## src/rtl/data_mem_ctrl.sv

```systemverilog
// Sequences MEM-stage loads/stores onto a single-port synchronous-read RAM (RMW for sub-word stores).
// Shares the RAM with a low-priority debug read port; stalls the pipeline for the first cycle of multi-cycle accesses.
module data_mem_ctrl #(
  parameter int NB_ADDR    = 32,
  parameter int NB_DATA    = 32,
  parameter int RAM_ADDR_W = 10
) (
  input  logic                  i_clock,
  input  logic                  i_reset,
  input  logic                  i_MEM_mem_read,
  input  logic                  i_MEM_mem_write,
  input  logic                  i_MEM_word_enable,
  input  logic                  i_MEM_halfword_enable,
  input  logic                  i_MEM_byte_enable,
  input  logic [NB_ADDR-1:0]    i_MEM_alu_result,
  input  logic [NB_DATA-1:0]    i_MEM_write_data,
  output logic [NB_DATA-1:0]    o_MEM_mem_data,
  output logic                  o_mem_stall,
  input  logic                  i_du_req,
  input  logic [RAM_ADDR_W-1:0] i_du_addr,
  output logic [NB_DATA-1:0]    o_du_data,
  output logic                  o_du_valid,
  output logic [RAM_ADDR_W-1:0] o_ram_addr,
  output logic                  o_ram_we,
  output logic [NB_DATA-1:0]    o_ram_wdata,
  input  logic [NB_DATA-1:0]    i_ram_rdata
);

  typedef enum logic [1:0] {IDLE, LOAD, RMW, DU_READ} state_t;
  typedef enum logic [1:0] {SZ_BYTE, SZ_HALF, SZ_WORD} size_t;

  state_t                state;
  size_t                 size_d, size_q;
  logic [RAM_ADDR_W-1:0] word_addr, addr_q;
  logic [1:0]            lane_q;
  logic [15:0]           wdata_q;
  logic [NB_DATA-1:0]    hold, load_val, merged;
  logic                  req, du_accept;
  logic                  unused_addr_bits;

  assign unused_addr_bits = ^{i_MEM_alu_result[NB_ADDR-1:RAM_ADDR_W+2]};

  assign req       = i_MEM_mem_read | i_MEM_mem_write;
  assign word_addr = i_MEM_alu_result[RAM_ADDR_W+1:2];
  assign du_accept = !req && i_du_req && !o_du_valid;

  always_comb begin
    size_d = SZ_WORD;
    if (i_MEM_word_enable)          size_d = SZ_WORD;
    else if (i_MEM_halfword_enable) size_d = SZ_HALF;
    else if (i_MEM_byte_enable)     size_d = SZ_BYTE;
  end

  // Lane extraction and merge both work from the registered lane/size.
  always_comb begin
    load_val = i_ram_rdata;
    merged   = i_ram_rdata;
    case (size_q)
      SZ_HALF: begin
        load_val = {{(NB_DATA-16){1'b0}}, i_ram_rdata[{lane_q[1], 4'b0000} +: 16]};
        merged[{lane_q[1], 4'b0000} +: 16] = wdata_q;
      end
      SZ_BYTE: begin
        load_val = {{(NB_DATA-8){1'b0}}, i_ram_rdata[{lane_q, 3'b000} +: 8]};
        merged[{lane_q, 3'b000} +: 8] = wdata_q[7:0];
      end
      default: ;
    endcase
  end

  always_comb begin
    o_ram_addr     = addr_q;
    o_ram_we       = 1'b0;
    o_ram_wdata    = i_MEM_write_data;
    o_mem_stall    = 1'b0;
    o_MEM_mem_data = hold;
    case (state)
      IDLE: begin
        if (req) begin
          o_ram_addr = word_addr;
          if (i_MEM_mem_write && size_d == SZ_WORD) o_ram_we = 1'b1;
          else                                      o_mem_stall = 1'b1;
        end else if (du_accept) begin
          o_ram_addr = i_du_addr;
        end
      end
      LOAD: o_MEM_mem_data = load_val;
      RMW: begin
        o_ram_we    = 1'b1;
        o_ram_wdata = merged;
      end
      default: ;
    endcase
    // Reset kills any in-flight write or stall immediately, not at the next edge.
    if (!i_reset) begin
      o_ram_we    = 1'b0;
      o_mem_stall = 1'b0;
    end
  end

  always_ff @(posedge i_clock or negedge i_reset) begin
    if (!i_reset) begin
      state      <= IDLE;
      size_q     <= SZ_WORD;
      addr_q     <= '0;
      lane_q     <= '0;
      wdata_q    <= '0;
      hold       <= '0;
      o_du_data  <= '0;
      o_du_valid <= 1'b0;
    end else begin
      o_du_valid <= 1'b0;
      case (state)
        IDLE: begin
          if (req) begin
            addr_q  <= word_addr;
            lane_q  <= i_MEM_alu_result[1:0];
            size_q  <= size_d;
            wdata_q <= i_MEM_write_data[15:0];
            if (!i_MEM_mem_write)      state <= LOAD;
            else if (size_d != SZ_WORD) state <= RMW;
          end else if (du_accept) begin
            state <= DU_READ;
          end
        end
        LOAD: begin
          hold  <= load_val;
          state <= IDLE;
        end
        RMW: state <= IDLE;
        DU_READ: begin
          o_du_data  <= i_ram_rdata;
          o_du_valid <= 1'b1;
          state      <= IDLE;
        end
        default: state <= IDLE;
      endcase
    end
  end

endmodule

```

## config.mk

```make
export PLATFORM = ihp-sg13g2
export DESIGN_NAME = data_mem_ctrl
export DESIGN_NICKNAME = d
export VERILOG_FILES = /design/src/rtl/data_mem_ctrl.sv
export SDC_FILE = /design/constraint.sdc
export NUM_CORES = 1
export LEC_CHECK = 0
export ABC_AREA = 1
export BUFFER_PORTS_ARGS = -buffer_cell sg13g2_buf_2
export CORE_ASPECT_RATIO = 1.4
export CORE_UTILIZATION = 50
export CTS_BUF_LIST = sg13g2_buf_8
export DETAILED_ROUTE_END_ITERATION = 10
export MAX_ROUTING_LAYER = Metal4
export PLACE_DENSITY = 0.8
export SETUP_SLACK_MARGIN = 0.4
export SLEW_MARGIN = 20
export SYNTH_ARGS = -nofsm -noshare
export SYNTH_HDL_FRONTEND = slang
export SYNTH_SLANG_ARGS = --single-unit
```

## constraint.sdc

```tcl
create_clock -name i_clock -period 1.4 [get_ports i_clock]
set_clock_uncertainty 0.15 [all_clocks]
set_input_delay 0.07 -clock i_clock [delete_from_list [all_inputs] [get_ports i_clock]]
set_output_delay 0.07 -clock i_clock [all_outputs]
set_load 0.05 [all_outputs]
```

Word level (Yosys, flattened, before mapping):

Cells that the tools add are included.

* register bits after elaboration: 97
* output and inout port bits: 109
* word-level logic and storage cells: 61

* add/subtract/negate cells: 2
* eq/ne operators: 8
* shifts and indexed selects: 6
* muxes and demuxes: 26
* bitwise gates (word level): 1
* reduce and logical (&&, ||, !) cells: 10

Operators by type and width (count)
* $pmux 32 s2: 2
* $bwmux 32: 2
* $mux 32: 2
* $shift 16x7->32 const A: 1
* $shift 8x7->32 const A: 1
* $shiftx 16x7->32: 1
* $shiftx 32x6->16: 1
* $shiftx 32x6->8: 1
* $shiftx 8x7->32: 1
* $mux 10: 3
* $mux 2: 7
* $neg 5->7: 2
* $mux 1: 8
* $eq 2x2->1 const B: 3
* $eq 2x1->1 const B: 2
* $logic_not 2->1: 2
* $ne 4x4->1 const B: 1
* $pmux 2 s2: 1
* $reduce_and 2->1: 2
* $logic_and 1x1->1: 3
* $ne 3x3->1 const B: 1
* $reduce_or 3->1: 1
* $logic_not 1->1: 2
* $ne 2x2->1 const B: 1
* 2 further kinds: 2

Logic depth before layout (Yosys ltp):

Gate-level depths: netlist (run 1).

* depth in word-level cells: 9
* mapped depth: 8
* mapped depth without buffers: 7

Worst setup path after synthesis (run 1):

Ideal clock, no wire load.

* kind: register -> register
* from: register size_q[1]
* to: register hold[10]
* arrival: 1.003 ns
* data required time: 0.970 ns
* path slack: -0.032 ns
* stages on the path, launching flop included: 7
* buffers on the path: 2
* clock period less this slack: 1.432 ns
* cells stage by stage: dfrbpq_1 buf_16 nand2_2 inv_2 buf_8 a22oi_1 o21ai_1

* longest elaborated chain between the ends: 3
* elaborated cells on any way between the ends: 4
* classes of those cells: eq/ne: 1; mux: 2; reduce/logical: 1

Ends and longest elaborated chain
* from (decl): RTL line 33 `size_t size_d, size_q;`
* from (signal assigned): RTL line 118 `size_q <= size_d;`
* $eq 2x1->1 / $logic_not 2->1 (equally long branches): RTL line 58 `case (size_q)`
* $pmux 32 s2 *: RTL line 58
* $mux 32 *
* net o_MEM_mem_data[10]: RTL line 17 `output logic [NB_DATA-1:0] o_MEM_mem_data,`
* to (signal assigned): RTL line 127 `hold <= load_val;`
* to (decl): RTL line 37 `logic [NB_DATA-1:0] hold, load_val, merged;`

Mark *: on every way through the listed nets, which the timed path passes. The rest lies on a longest branch.
A chain may end at the register's enable or synchronous reset.

Worst setup path in the final report (run 1):

* from: register size_q[1]
* to: output port o_ram_wdata[15]

* longest elaborated chain between the ends: 3
* elaborated cells on any way between the ends: 4
* classes of those cells: eq/ne: 1; mux: 2; reduce/logical: 1

Ends and longest elaborated chain
* $eq 2x1->1 / $logic_not 2->1 (equally long branches): RTL line 58
* $pmux 32 s2 *: RTL line 58
* $mux 32 *: RTL line 77 `case (state)`
* to (decl): RTL line 25 `output logic [NB_DATA-1:0] o_ram_wdata,`

Mark *: on every way between the ends. The rest lies on a longest branch, timed or not.

==> impl_metrics.csv, run 1 <==
group,metric,value,unit
critical_path,path_delay_family,"simple AND/OR/NAND/NOR gates",
placement,dp.cells,989,
placement,dp_slack,115,ps
clocking,cts_made_buffers,17,
clocking,cts.sinks,97,
outcome,violations,"negative hold slack, max-fanout violations, negative setup slack",
placement,gp_congestion,0.759,
global_route,overflow,0,
power_and_ir_drop,peakVddDrop,17.4,mV
detailed_routing,via_count,8359,
detailed_routing,avgRoutedWirePerCell,37.1,um
critical_path,crit_chain,"nand2_2 > buf_1 > nor2_2 > nand2_2 > nand3_1 > nor2_1 > nor2_2 > buf_8",
global_route,grt_antenna_before_repair,0,
sta,setup_tns,-3980,ps
sta,worst_slew_pin_slew,294,ps
detailed_routing,vias_per_cell,6.93,
min_path,hold_path_depth,4,
critical_path,critPathSlowestCell,"dfrbpq_2",
logic_synthesis,yosysUniqueCellTypes,24,
critical_path,crit_buf_inv,2,
sta,drv_fanout,1,
critical_path,reg2reg_depth,13,
sta,slew_viol_final,0,
floorplanning,io_pins,223,
cells_and_area,syn2layout_area_growth,74.5,%
global_route,grt_pass1_wl,52900,um
floorplanning,die-area,0.0320,mm^2
sta,fmax,644,MHz
cells_and_area,diodes,0,
detailed_routing,postRouteWirelength,44700,um
global_route,grt_usage,20.6,%
clocking,cts_buffer_depth,2,
placement,io_buffers,202,
logic_synthesis,postSynthNetCount,860,
critical_path,cp-end-kind,"primary output",
logic_synthesis,avgSynthCellArea,13.8,um^2
placement,dp_hpwl,22900,um
cells_and_area,finish.instance_area,0.0180,mm^2
sta,finalCriticalPeriod,1550,ps
floorplanning,start_util,51.2,%
detailed_routing,drc,0,
cells_and_area,drive_above_1_share,46.7,%
clocking,cts_tree,"done",
outcome,status,"finished, violations left",
clocking,htreeDepth,4,
cells_and_area,fillers,495,
critical_path,cp_data_required_time,1180,ps
floorplanning,dieWidth,156,um
power_and_ir_drop,leakagePower,383,nW
power_and_ir_drop,p_per_area,824,mW/mm^2
critical_path,crit_type,"reg2out",
critical_path,crit_path_start_kind,"register",
clocking,clk_latency,240,ps
job,cap_violations,0,
floorplanning,core_area,0.0201,mm^2
min_path,hold_path.class,"in2reg",
clocking,clkTransAtPathRegs,40,ps
floorplanning,tapCellCount,0,
detailed_routing,drt-initial-drc-count,1239,
placement,dpl_cell_area,0.0126,mm^2
detailed_routing,postRouteAntennaNets,0,
logic_synthesis,synth_cells,746,
clocking,clock-root-buffer,"buf_8",
sta,timing.hold.ws,-50.7,ps
cells_and_area,fin_cells,1206,
logic_synthesis,yosysSeqAreaShare,46.2,%
floorplanning,die-height,205,um
logic_synthesis,yosys_warnings,1,
critical_path,worst_path_largest_cell_delay,270,ps
sta,rsz0062_at_grt,"yes",
critical_path,worst-path-stages,8,
floorplanning,row_count,44,
sta,finalCritPeriodShare,111,%
cells_and_area,final_util,89.3,%
global_route,grt_pass1_vias,6927,
sta,worst_slack,-152,ps
critical_path,worstPathMaxFanout,8,
logic_synthesis,synth_seq_cells,97,
sta,hold_viol_final,5,
sta,slew_headroom,88.3,%
detailed_routing,first_pass_iters,5,
critical_path,arrival,1330,ps
global_route,grt_max_degree,17,
sta,setup_viol,79,
logic_synthesis,syn_area,0.0103,mm^2
cells_and_area,fin_nets,1307,
[path summary, 6_finish.rpt]
check	start	end	slack, ps
setup / recovery	size_q[1]	o_ram_wdata[15]	-150
hold / removal	i_MEM_alu_result[11]	addr_q[9]	-50
max in group asynchronous	i_reset	hold[25]	540
hold reg to reg	o_du_data[17]	o_du_data[17]	150
setup reg to reg	state[1]	wdata_q[0]	-100
min in group asynchronous	i_reset	o_du_data[3]	90
[synth_stat cells]
cell type	number	share of area [%]
a21o_1	8	0.99
a21oi_1	65	5.7
a21oi_2	1	0.14
a22oi_1	17	1.8
buf_1	8	0.56
buf_16	1	0.44
buf_2	13	1.1
buf_4	10	1.4
buf_8	8	1.8
dfrbpq_1	97	46
inv_1	81	4.3
inv_2	4	0.28
inv_4	3	0.32
mux2_1	16	2.8
nand2_1	169	12
nand2_2	7	0.74
nand2b_1	11	0.97
nand3_1	23	2.0
nand3b_1	1	0.12
nor2_1	98	6.9
nor2_2	7	0.74
nor2b_1	2	0.18
nor3_1	20	1.8
o21ai_1	76	6.7
[layout by cell type, fill, tap and decap left out]
| cell | synthesis | final |
|---|---|---|
| buf_4 | 10 | 25 |
| inv_2 | 4 | 10 |
| buf_1 | 8 | 99 |
| inv_4 | 3 | 8 |
| inv_1 | 81 | 83 |
| nand2_1 | 169 | 97 |
| mux2_1 | 16 | 15 |
| nand3_1 | 23 | 23 |
| nand2_2 | 7 | 79 |
| a22oi_1 | 17 | 17 |
| nor2b_1 | 2 | 1 |
| buf_2 | 13 | 160 |
| nor2_1 | 98 | 54 |
| inv_8 | 0 | 2 |
| nor2b_2 | 0 | 1 |
| buf_16 | 1 | 17 |
| dlygate4sd3_1 | 0 | 55 |
| buf_8 | 8 | 128 |
| dlygate4sd2_1 | 0 | 1 |
| dfrbpq_2 | 0 | 7 |
| a21oi_2 | 1 | 46 |
| mux2_2 | 0 | 1 |
| nand3b_1 | 1 | 1 |
| nor3_2 | 0 | 20 |
| a21o_2 | 0 | 8 |
| nand2b_1 | 11 | 11 |
| a21oi_1 | 65 | 20 |
| nor2_2 | 7 | 51 |
| o21ai_1 | 76 | 76 |
| dfrbpq_1 | 97 | 90 |
[metrics by stage]
step           hold slack [ps]  power [mW]
6_report                 -50.7        14.8
5_1_grt                  -73.5        15.2
4_1_cts                  -87.9        13.5
3_5_place_dp              66.9        10.3
3_3_place_gp              66.8        10.2
2_1_floorplan            -24.2        8.95
[state kept, by name, indices dropped and copies added, names as in the netlist]
signal      flops
addr_q         10
hold           32
lane_q          2
o_du_data      32
o_du_valid      1
size_q          2
state           2
wdata_q        16
[tightest hold or removal path: stages]
cell and delay, ps:
buf_2 60, nand2b_1 100, inv_2 50, a21oi_2 30
[routing by layer]
| layer | share of wire (%) | vias to the layer above | routed length, um | track usage, % |
|---|---|---|---|---|
| Metal1 | - | 3391 | - | - |
| Metal2 | 47 | 3940 | 21100 | 40.1 |
| Metal3 | 35 | 1028 | 15400 | 19.6 |
| Metal4 | 18 | 0 | 8160 | 2.14 |
| Metal5 | 0 | - | 0 | - |
[area by class of cell]
cell class / instances / area [um^2] / area share (%)
clock buffers: 17 / 401 / 2.23
multi-input cells: 521 / 5310 / 29.6
flip-flops and latches: 97 / 4760 / 26.5
clock inverters: 15 / 81.6 / 0.455
repair buffers: 468 / 6830 / 38.1
inverters: 88 / 566 / 3.15
[repair_timing]
| action | CTS | global route |
|---|---|---|
| hold buffers | 55 | 2 |
| hold endpoints to repair | 78 | 11 |
| resized for setup | 287 | 156 |
| setup buffers | 76 | 53 |
| setup endpoints to repair | 168 | 166 |
| pin swaps | 68 | 70 |
[power breakdown]
group	switching (mW)	internal [mW]	total (mW)
clock	0.821	0.920	1.74
combinational	4.33	3.10	7.43
sequential	0.488	5.14	5.63
[kinds of logic after synthesis]
group	count (synthesis)	synth area share, %
muxes	16	2.82
AOI/OAI and AO/OA	167	15.4
and+or+nand+nor	338	25.4
buffers and inverters	128	10.3
DFF	97	46.2
(Power assumes the default switching activity.)
==> run 2: changes to the inputs <==
--- a/config.mk
+++ b/config.mk
@@ -13,7 +13,7 @@
 export DETAILED_ROUTE_END_ITERATION = 10
 export MAX_ROUTING_LAYER = Metal4
 export PLACE_DENSITY = 0.8
-export SETUP_SLACK_MARGIN = 0.4
+export SETUP_SLACK_MARGIN = 0.5
 export SLEW_MARGIN = 20
 export SYNTH_ARGS = -nofsm -noshare
 export SYNTH_HDL_FRONTEND = slang
==> constraint.sdc (replaced) <==
create_clock -name i_clock -period 1.92 [get_ports i_clock]
set_clock_uncertainty 0.15 [all_clocks]
set_input_delay 0.096 -clock i_clock [delete_from_list [all_inputs] [get_ports i_clock]]
set_output_delay 0.096 -clock i_clock [all_outputs]
set_load 0.05 [all_outputs]
==> impl_metrics.csv, run 2 (synthesis results as in run 1) <==
group,metric,value,unit
clocking,clk_latency,240,ps
placement,gp_congestion,0.739,
power_and_ir_drop,power,10.2,mW
detailed_routing,wl_metal2,18800,um
global_route,grt_pass1_vias,6711,
floorplanning,core_area,0.0201,mm^2
floorplanning,io_pins,223,
detailed_routing,metal4_wirelength,5880,um
cells_and_area,finish.instance_area,0.0168,mm^2
sta,hold_viol_final,0,
critical_path,crit_path_start_kind,"register",
sta,setup_tns,0,ps
outcome,violations,"max-fanout violations",
job,cap_violations,0,
critical_path,critPathSlowestCell,"dfrbpq_2",
floorplanning,dieWidth,156,um
detailed_routing,drt-initial-drc-count,855,
clocking,cts_buffer_depth,2,
detailed_routing,first_pass_iters,7,
clocking,clock-root-buffer,"buf_8",
sta,finalCritPeriodShare,83.1,%
cells_and_area,diodes,0,
cells_and_area,fin_nets,1279,
outcome,status,"finished, violations left",
critical_path,crit_path_frequent_cell,"buf_8",
floorplanning,die-area,0.0320,mm^2
critical_path,worst_path_largest_cell_delay,250,ps
power_and_ir_drop,peakVddDrop,16.3,mV
sta,slew_viol_final,0,
detailed_routing,postRouteAntennaNets,0,
sta,timing.hold.ws,26.5,ps
detailed_routing,drc,0,
global_route,grt_max_degree,17,
detailed_routing,via_count,7695,
cells_and_area,final_cell_mix,"buf_2, nand2_1, buf_8",
sta,finalCriticalPeriod,1600,ps
critical_path,crit_type,"reg2out",
sta,worst_slew_pin_slew,265,ps
global_route,grt_pass1_wl,47200,um
critical_path,worstPathMaxFanout,7,
clocking,cts.sinks,97,
power_and_ir_drop,p_per_area,605,mW/mm^2
clocking,htreeDepth,4,
placement,io_buffers,202,
detailed_routing,postRouteWirelength,39100,um
cells_and_area,final_common_cell,"buf_2",
detailed_routing,vias_per_cell,6.53,
floorplanning,row_count,44,
detailed_routing,avgRoutedWirePerCell,33.2,um
detailed_routing,dr_wl_metal3,14400,um
critical_path,arrival,1350,ps
sta,fmax,627,MHz
global_route,overflow,0,
critical_path,cp_data_required_time,1670,ps
clocking,cts_tree,"done",
cells_and_area,top_regs,"hold x32, o_du_data x32, wdata_q x16",
cells_and_area,drive_above_1_share,40.8,%
floorplanning,start_util,51.2,%
global_route,grt_antenna_before_repair,0,
cells_and_area,fillers,581,
critical_path,crit_chain,"buf_8 > nand2_2 > inv_4 > buf_8 > o21ai_1 > a21oi_2 > nor2_2 > nor2_2 > buf_8",
global_route,grt_usage,18.2,%
placement,dpl_cell_area,0.0121,mm^2
placement,dp_hpwl,22400,um
floorplanning,die-height,205,um
clocking,cts_made_buffers,17,
sta,setup_viol,0,
sta,slew_headroom,89.4,%
floorplanning,tapCellCount,0,
power_and_ir_drop,leakagePower,423,nW
min_path,hold_path.class,"in2reg",
clocking,clkTransAtPathRegs,40,ps
cells_and_area,syn2layout_area_growth,63.3,%
critical_path,cp-end-kind,"primary output",
sta,rsz0062_at_grt,"yes",
sta,drv_fanout,1,
## run 2: changes by cell type in the layout (fill, tap and decap cells not counted), moves of 10 or more
cell,before,now
nand2_1,97,112
buf_8,128,109
a21oi_2,46,36
buf_16,17,3
dlygate4sd3_1,55,65
a21oi_1,20,30
nand2_2,79,64
## run 2: worst max-delay path, delay by kind of cell, from the launching register on
family / cells / cell delay, ps
DFF: 1 / 250
AOI/OAI and AO/OA: 2 / 210
buffers and inverters: 4 / 400
and+or+nand+nor: 3 / 260
## run 2: what timing repair did
action	in CTS	in global routing
setup endpoints to repair	82	82
hold endpoints to repair	77	1
hold buffers	64	1
setup buffers	39	59
pin swaps	26	68
gates resized for setup	182	242
gates cloned	0	0
## run 2: per-layer routing
| metal | global-route usage, % | vias up | part of all wire, % |
|---|---|---|---|
| Metal2 | 33.9 | 3617 | 48 |
| Metal1 | - | 3332 | - |
| Metal4 | 2.16 | 0 | 15 |
| Metal3 | 18.5 | 746 | 37 |
| Metal5 | - | - | 0 |
## run 2: layout make-up
cell class	count	area (um^2)	share of cell area [%]
timing repair buffer	440	5860	34.8
sequential	97	4760	28.3
inverter	88	552	3.28
clock buffer	17	401	2.39
clock inverter	15	81.6	0.486
multi-input combinational	521	5150	30.7
## run 2: metrics by stage
step,worst slack [ps],utilization (%),instances
after detailed placement,410,60.3,983
final,325,83.5,1178
after floorplan,504,-,746
after CTS,444,74.2,1118
after global routing,291,83.5,1178
after global placement,409,60.3,983
## run 2: worst paths after layout
path                                   start               to  slack (ps)  depth (start not counted)
min in group asynchronous            i_reset        addr_q[3]         260                          2
hold / removal             i_MEM_byte_enable        size_q[1]          30                          5
setup reg to reg                   lane_q[1]        lane_q[1]         420                         14
max in group asynchronous            i_reset    o_du_data[19]         660                          5
setup / recovery                   size_q[1]  o_ram_wdata[30]         320                          9
hold reg to reg                    addr_q[3]        addr_q[3]         140                          2
## run 2: where the power goes
part	total [mW]	internal (mW)	switching (mW)
registers	4.05	3.75	0.303
clock network	1.24	0.670	0.573
logic	4.88	1.92	2.95
==> run 3: changes to the inputs <==
--- a/config.mk
+++ b/config.mk
@@ -5,14 +5,14 @@
 export SDC_FILE = /design/constraint.sdc
 export NUM_CORES = 1
 export LEC_CHECK = 0
-export ABC_AREA = 1
+export ABC_AREA = 0
 export BUFFER_PORTS_ARGS = -buffer_cell sg13g2_buf_2
 export CORE_ASPECT_RATIO = 1.4
 export CORE_UTILIZATION = 50
 export CTS_BUF_LIST = sg13g2_buf_8
 export DETAILED_ROUTE_END_ITERATION = 10
 export MAX_ROUTING_LAYER = Metal4
-export PLACE_DENSITY = 0.8
+export PLACE_DENSITY = 0.81
 export SETUP_SLACK_MARGIN = 0.5
 export SLEW_MARGIN = 20
 export SYNTH_ARGS = -nofsm -noshare
==> constraint.sdc (replaced) <==
create_clock -name i_clock -period 1.61 [get_ports i_clock]
set_clock_uncertainty 0.15 [all_clocks]
set_input_delay 0.0805 -clock i_clock [delete_from_list [all_inputs] [get_ports i_clock]]
set_output_delay 0.0805 -clock i_clock [all_outputs]
set_load 0.05 [all_outputs]
==> impl_metrics.csv, run 3 <==
group,metric,value,unit
outcome,status,"finished, violations left",
outcome,violations,"max-fanout violations, negative setup slack",
power_and_ir_drop,leakagePower,398,nW
logic_synthesis,yosysUniqueCellTypes,26,
critical_path,worst_path_largest_cell_delay,240,ps
detailed_routing,wl_metal2,18200,um
detailed_routing,drc,0,
global_route,grt_usage,20.0,%
logic_synthesis,synth.top_cell.area_share,48.5,%
detailed_routing,postRouteAntennaNets,0,
global_route,grt_pass1_wl,48300,um
critical_path,crit_type,"reg2out",
detailed_routing,dr_wl_metal3,13800,um
placement,dp.cells,787,
detailed_routing,metal4_wirelength,4920,um
global_route,grt_max_degree,17,
logic_synthesis,postSynthNetCount,672,
detailed_routing,via_count,6789,
cells_and_area,fin_nets,1106,
floorplanning,start_util,51.3,%
sta,worst_slack,-50.6,ps
detailed_routing,avgRoutedWirePerCell,36.8,um
critical_path,path_delay_family,"compound AO/OA/AOI/OAI gates",
logic_synthesis,yosysSeqAreaShare,48.5,%
sta,finalCritPeriodShare,103,%
critical_path,crit_buf_inv,3,
sta,finalCriticalPeriod,1660,ps
logic_synthesis,syn_area,0.00980,mm^2
clocking,clock-root-buffer,"buf_8",
floorplanning,die-height,201,um
clocking,clkTransAtPathRegs,30,ps
logic_synthesis,yosysMostFrequentCell,"dfrbpq_1",
power_and_ir_drop,p_per_area,702,mW/mm^2
logic_synthesis,yosys-top-cells-area,"dfrbpq_1, mux2_1, o21ai_1, nand2_1, a22oi_1",
min_path,hold_path.class,"in2reg",
sta,hold_viol_final,0,
floorplanning,tapCellCount,0,
global_route,overflow,0,
logic_synthesis,avgSynthCellArea,17.6,um^2
floorplanning,dieWidth,153,um
global_route,grt_antenna_before_repair,0,
placement,gp_congestion,0.745,
power_and_ir_drop,power,11.4,mW
critical_path,crit_chain,"buf_2 > buf_2 > nand3_1 > o21ai_1 > a21oi_1 > o21ai_1 > buf_4",
critical_path,critPathSlowestCell,"o21ai_1",
clocking,cts.sinks,97,
critical_path,cp-end-kind,"primary output",
placement,io_buffers,202,
clocking,cts_tree,"done",
clocking,cts_made_buffers,17,
logic_synthesis,yosys-top-cells-count,"dfrbpq_1, mux2_1, nand2_1, o21ai_1, nor2_1",
critical_path,worstPathMaxFanout,5,
floorplanning,core_area,0.0191,mm^2
detailed_routing,first_pass_iters,5,
cells_and_area,drive_above_1_share,38.1,%
power_and_ir_drop,peakVddDrop,7.78,mV
floorplanning,io_pins,223,
cells_and_area,syn2layout_area_growth,65.1,%
critical_path,arrival,1430,ps
cells_and_area,final_util,84.7,%
cells_and_area,top_regs,"hold x32, o_du_data x32, wdata_q x16",
clocking,htreeDepth,4,
logic_synthesis,synth_area_leader_cell,"dfrbpq_1",
sta,slew_headroom,87.5,%
cells_and_area,final_cell_mix,"buf_2, buf_1, dfrbpq_1",
detailed_routing,postRouteWirelength,37000,um
placement,dp_hpwl,21300,um
critical_path,crit_path_start_kind,"register",
cells_and_area,diodes,0,
logic_synthesis,synth_cells,558,
clocking,clk_latency,240,ps
sta,slew_viol_final,0,
cells_and_area,fillers,548,
sta,drv_fanout,1,
sta,setup_viol,3,
cells_and_area,fin_cells,1005,
cells_and_area,final_common_cell,"buf_2",
detailed_routing,drt-initial-drc-count,735,
sta,fmax,602,MHz
cells_and_area,ff_latch_area,0.00476,mm^2
logic_synthesis,ys.flop_type,"dfrbpq_1",
critical_path,cp_data_required_time,1380,ps
sta,worst_slew_pin_slew,313,ps
job,cap_violations,0,
floorplanning,die-area,0.0308,mm^2
global_route,grt_pass1_vias,6117,
floorplanning,row_count,43,
sta,rsz0062_at_grt,"yes",
cells_and_area,multiInputGateArea,0.00453,mm^2
clocking,cts_buffer_depth,2,
logic_synthesis,yosys_warnings,1,
detailed_routing,vias_per_cell,6.76,
logic_synthesis,synth_seq_cells,97,
## run 3: cell types whose count changed after synthesis, moves of 11 or more
cell | previous run | this run
nand2_1 | 169 | 79
mux2_1 | 16 | 86
a221oi_1 | 0 | 15
nor2_1 | 98 | 38
inv_1 | 81 | 23
a21oi_1 | 65 | 17
a22oi_1 | 17 | 28
nand3_1 | 23 | 12
## run 3: cell type report
type / instances / share of cell area (%)
Clock buffer: 17 / 2.48
Clock inverter: 15 / 0.505
Timing Repair Buffer: 463 / 38.7
Multi-Input combinational cell: 390 / 28.0
Inverter: 23 / 0.852
Sequential cell: 97 / 29.4
## run 3: final timing paths
path | from | endpoint | slack, ps | cells after the start
setup reg to reg | size_q[1] | hold[2] | -10 | 11
hold reg to reg | o_du_data[13] | o_du_data[13] | 150 | 2
min in group asynchronous | i_reset | o_du_data[17] | 100 | 2
max in group asynchronous | i_reset | hold[12] | 720 | 3
hold / removal | i_ram_rdata[17] | hold[1] | 30 | 3
setup / recovery | lane_q[1] | o_MEM_mem_data[10] | -50 | 7
## run 3: through the flow
| step | hold slack, ps | instance area, um^2 | setup WS (ps) | TNS (ps) |
|---|---|---|---|---|
| floorplan | 25.0 | 10200 | 120 | 0 |
| global placement | 100 | 11700 | 231 | 0 |
| detailed placement | 99.5 | 11700 | 172 | 0 |
| CTS | -15.4 | 15300 | 84.2 | 0 |
| global route | 16.7 | 16200 | -162 | -896 |
| finish | 26.4 | 16200 | -50.6 | -77.9 |
## run 3: kinds of logic (layout without fill, tap and decap cells)
group	after synthesis	count (layout)	share of synthesized area, %
mux	86	86	15.9
flops	97	97	48.5
compound gates	140	140	14.4
simple gates	164	164	13.2
buf+inv	71	518	7.96
## run 3: power by group
group / switching [mW] / internal, mW / total [mW]
clock network: 0.678 / 0.799 / 1.48
registers: 0.356 / 4.36 / 4.72
logic: 2.96 / 2.21 / 5.17
total: 3.99 / 7.37 / 11.4
## run 3: layer usage
metal   global-route usage [%]  vias up  part of all wire (%)
Metal1                       -     2918                     -
Metal3                    18.8      636                    37
Metal5                       -        -                     0
Metal4                    2.00        0                    13
Metal2                    39.5     3235                    49
## run 3: tightest hold or removal path, delay by kind of cell
kind | cells | cell delay, ps
buffers and inverters | 1 | 70
AOI/OAI and AO/OA | 2 | 210
## run 3: repair_timing
| item | 4_1_cts | 5_1_grt |
|---|---|---|
| hold buffers | 65 | 0 |
| setup endpoints to repair | 155 | 148 |
| setup buffers | 85 | 36 |
| hold endpoints to repair | 79 | 0 |
| pin swaps | 69 | 56 |
| gates resized for setup | 208 | 81 |
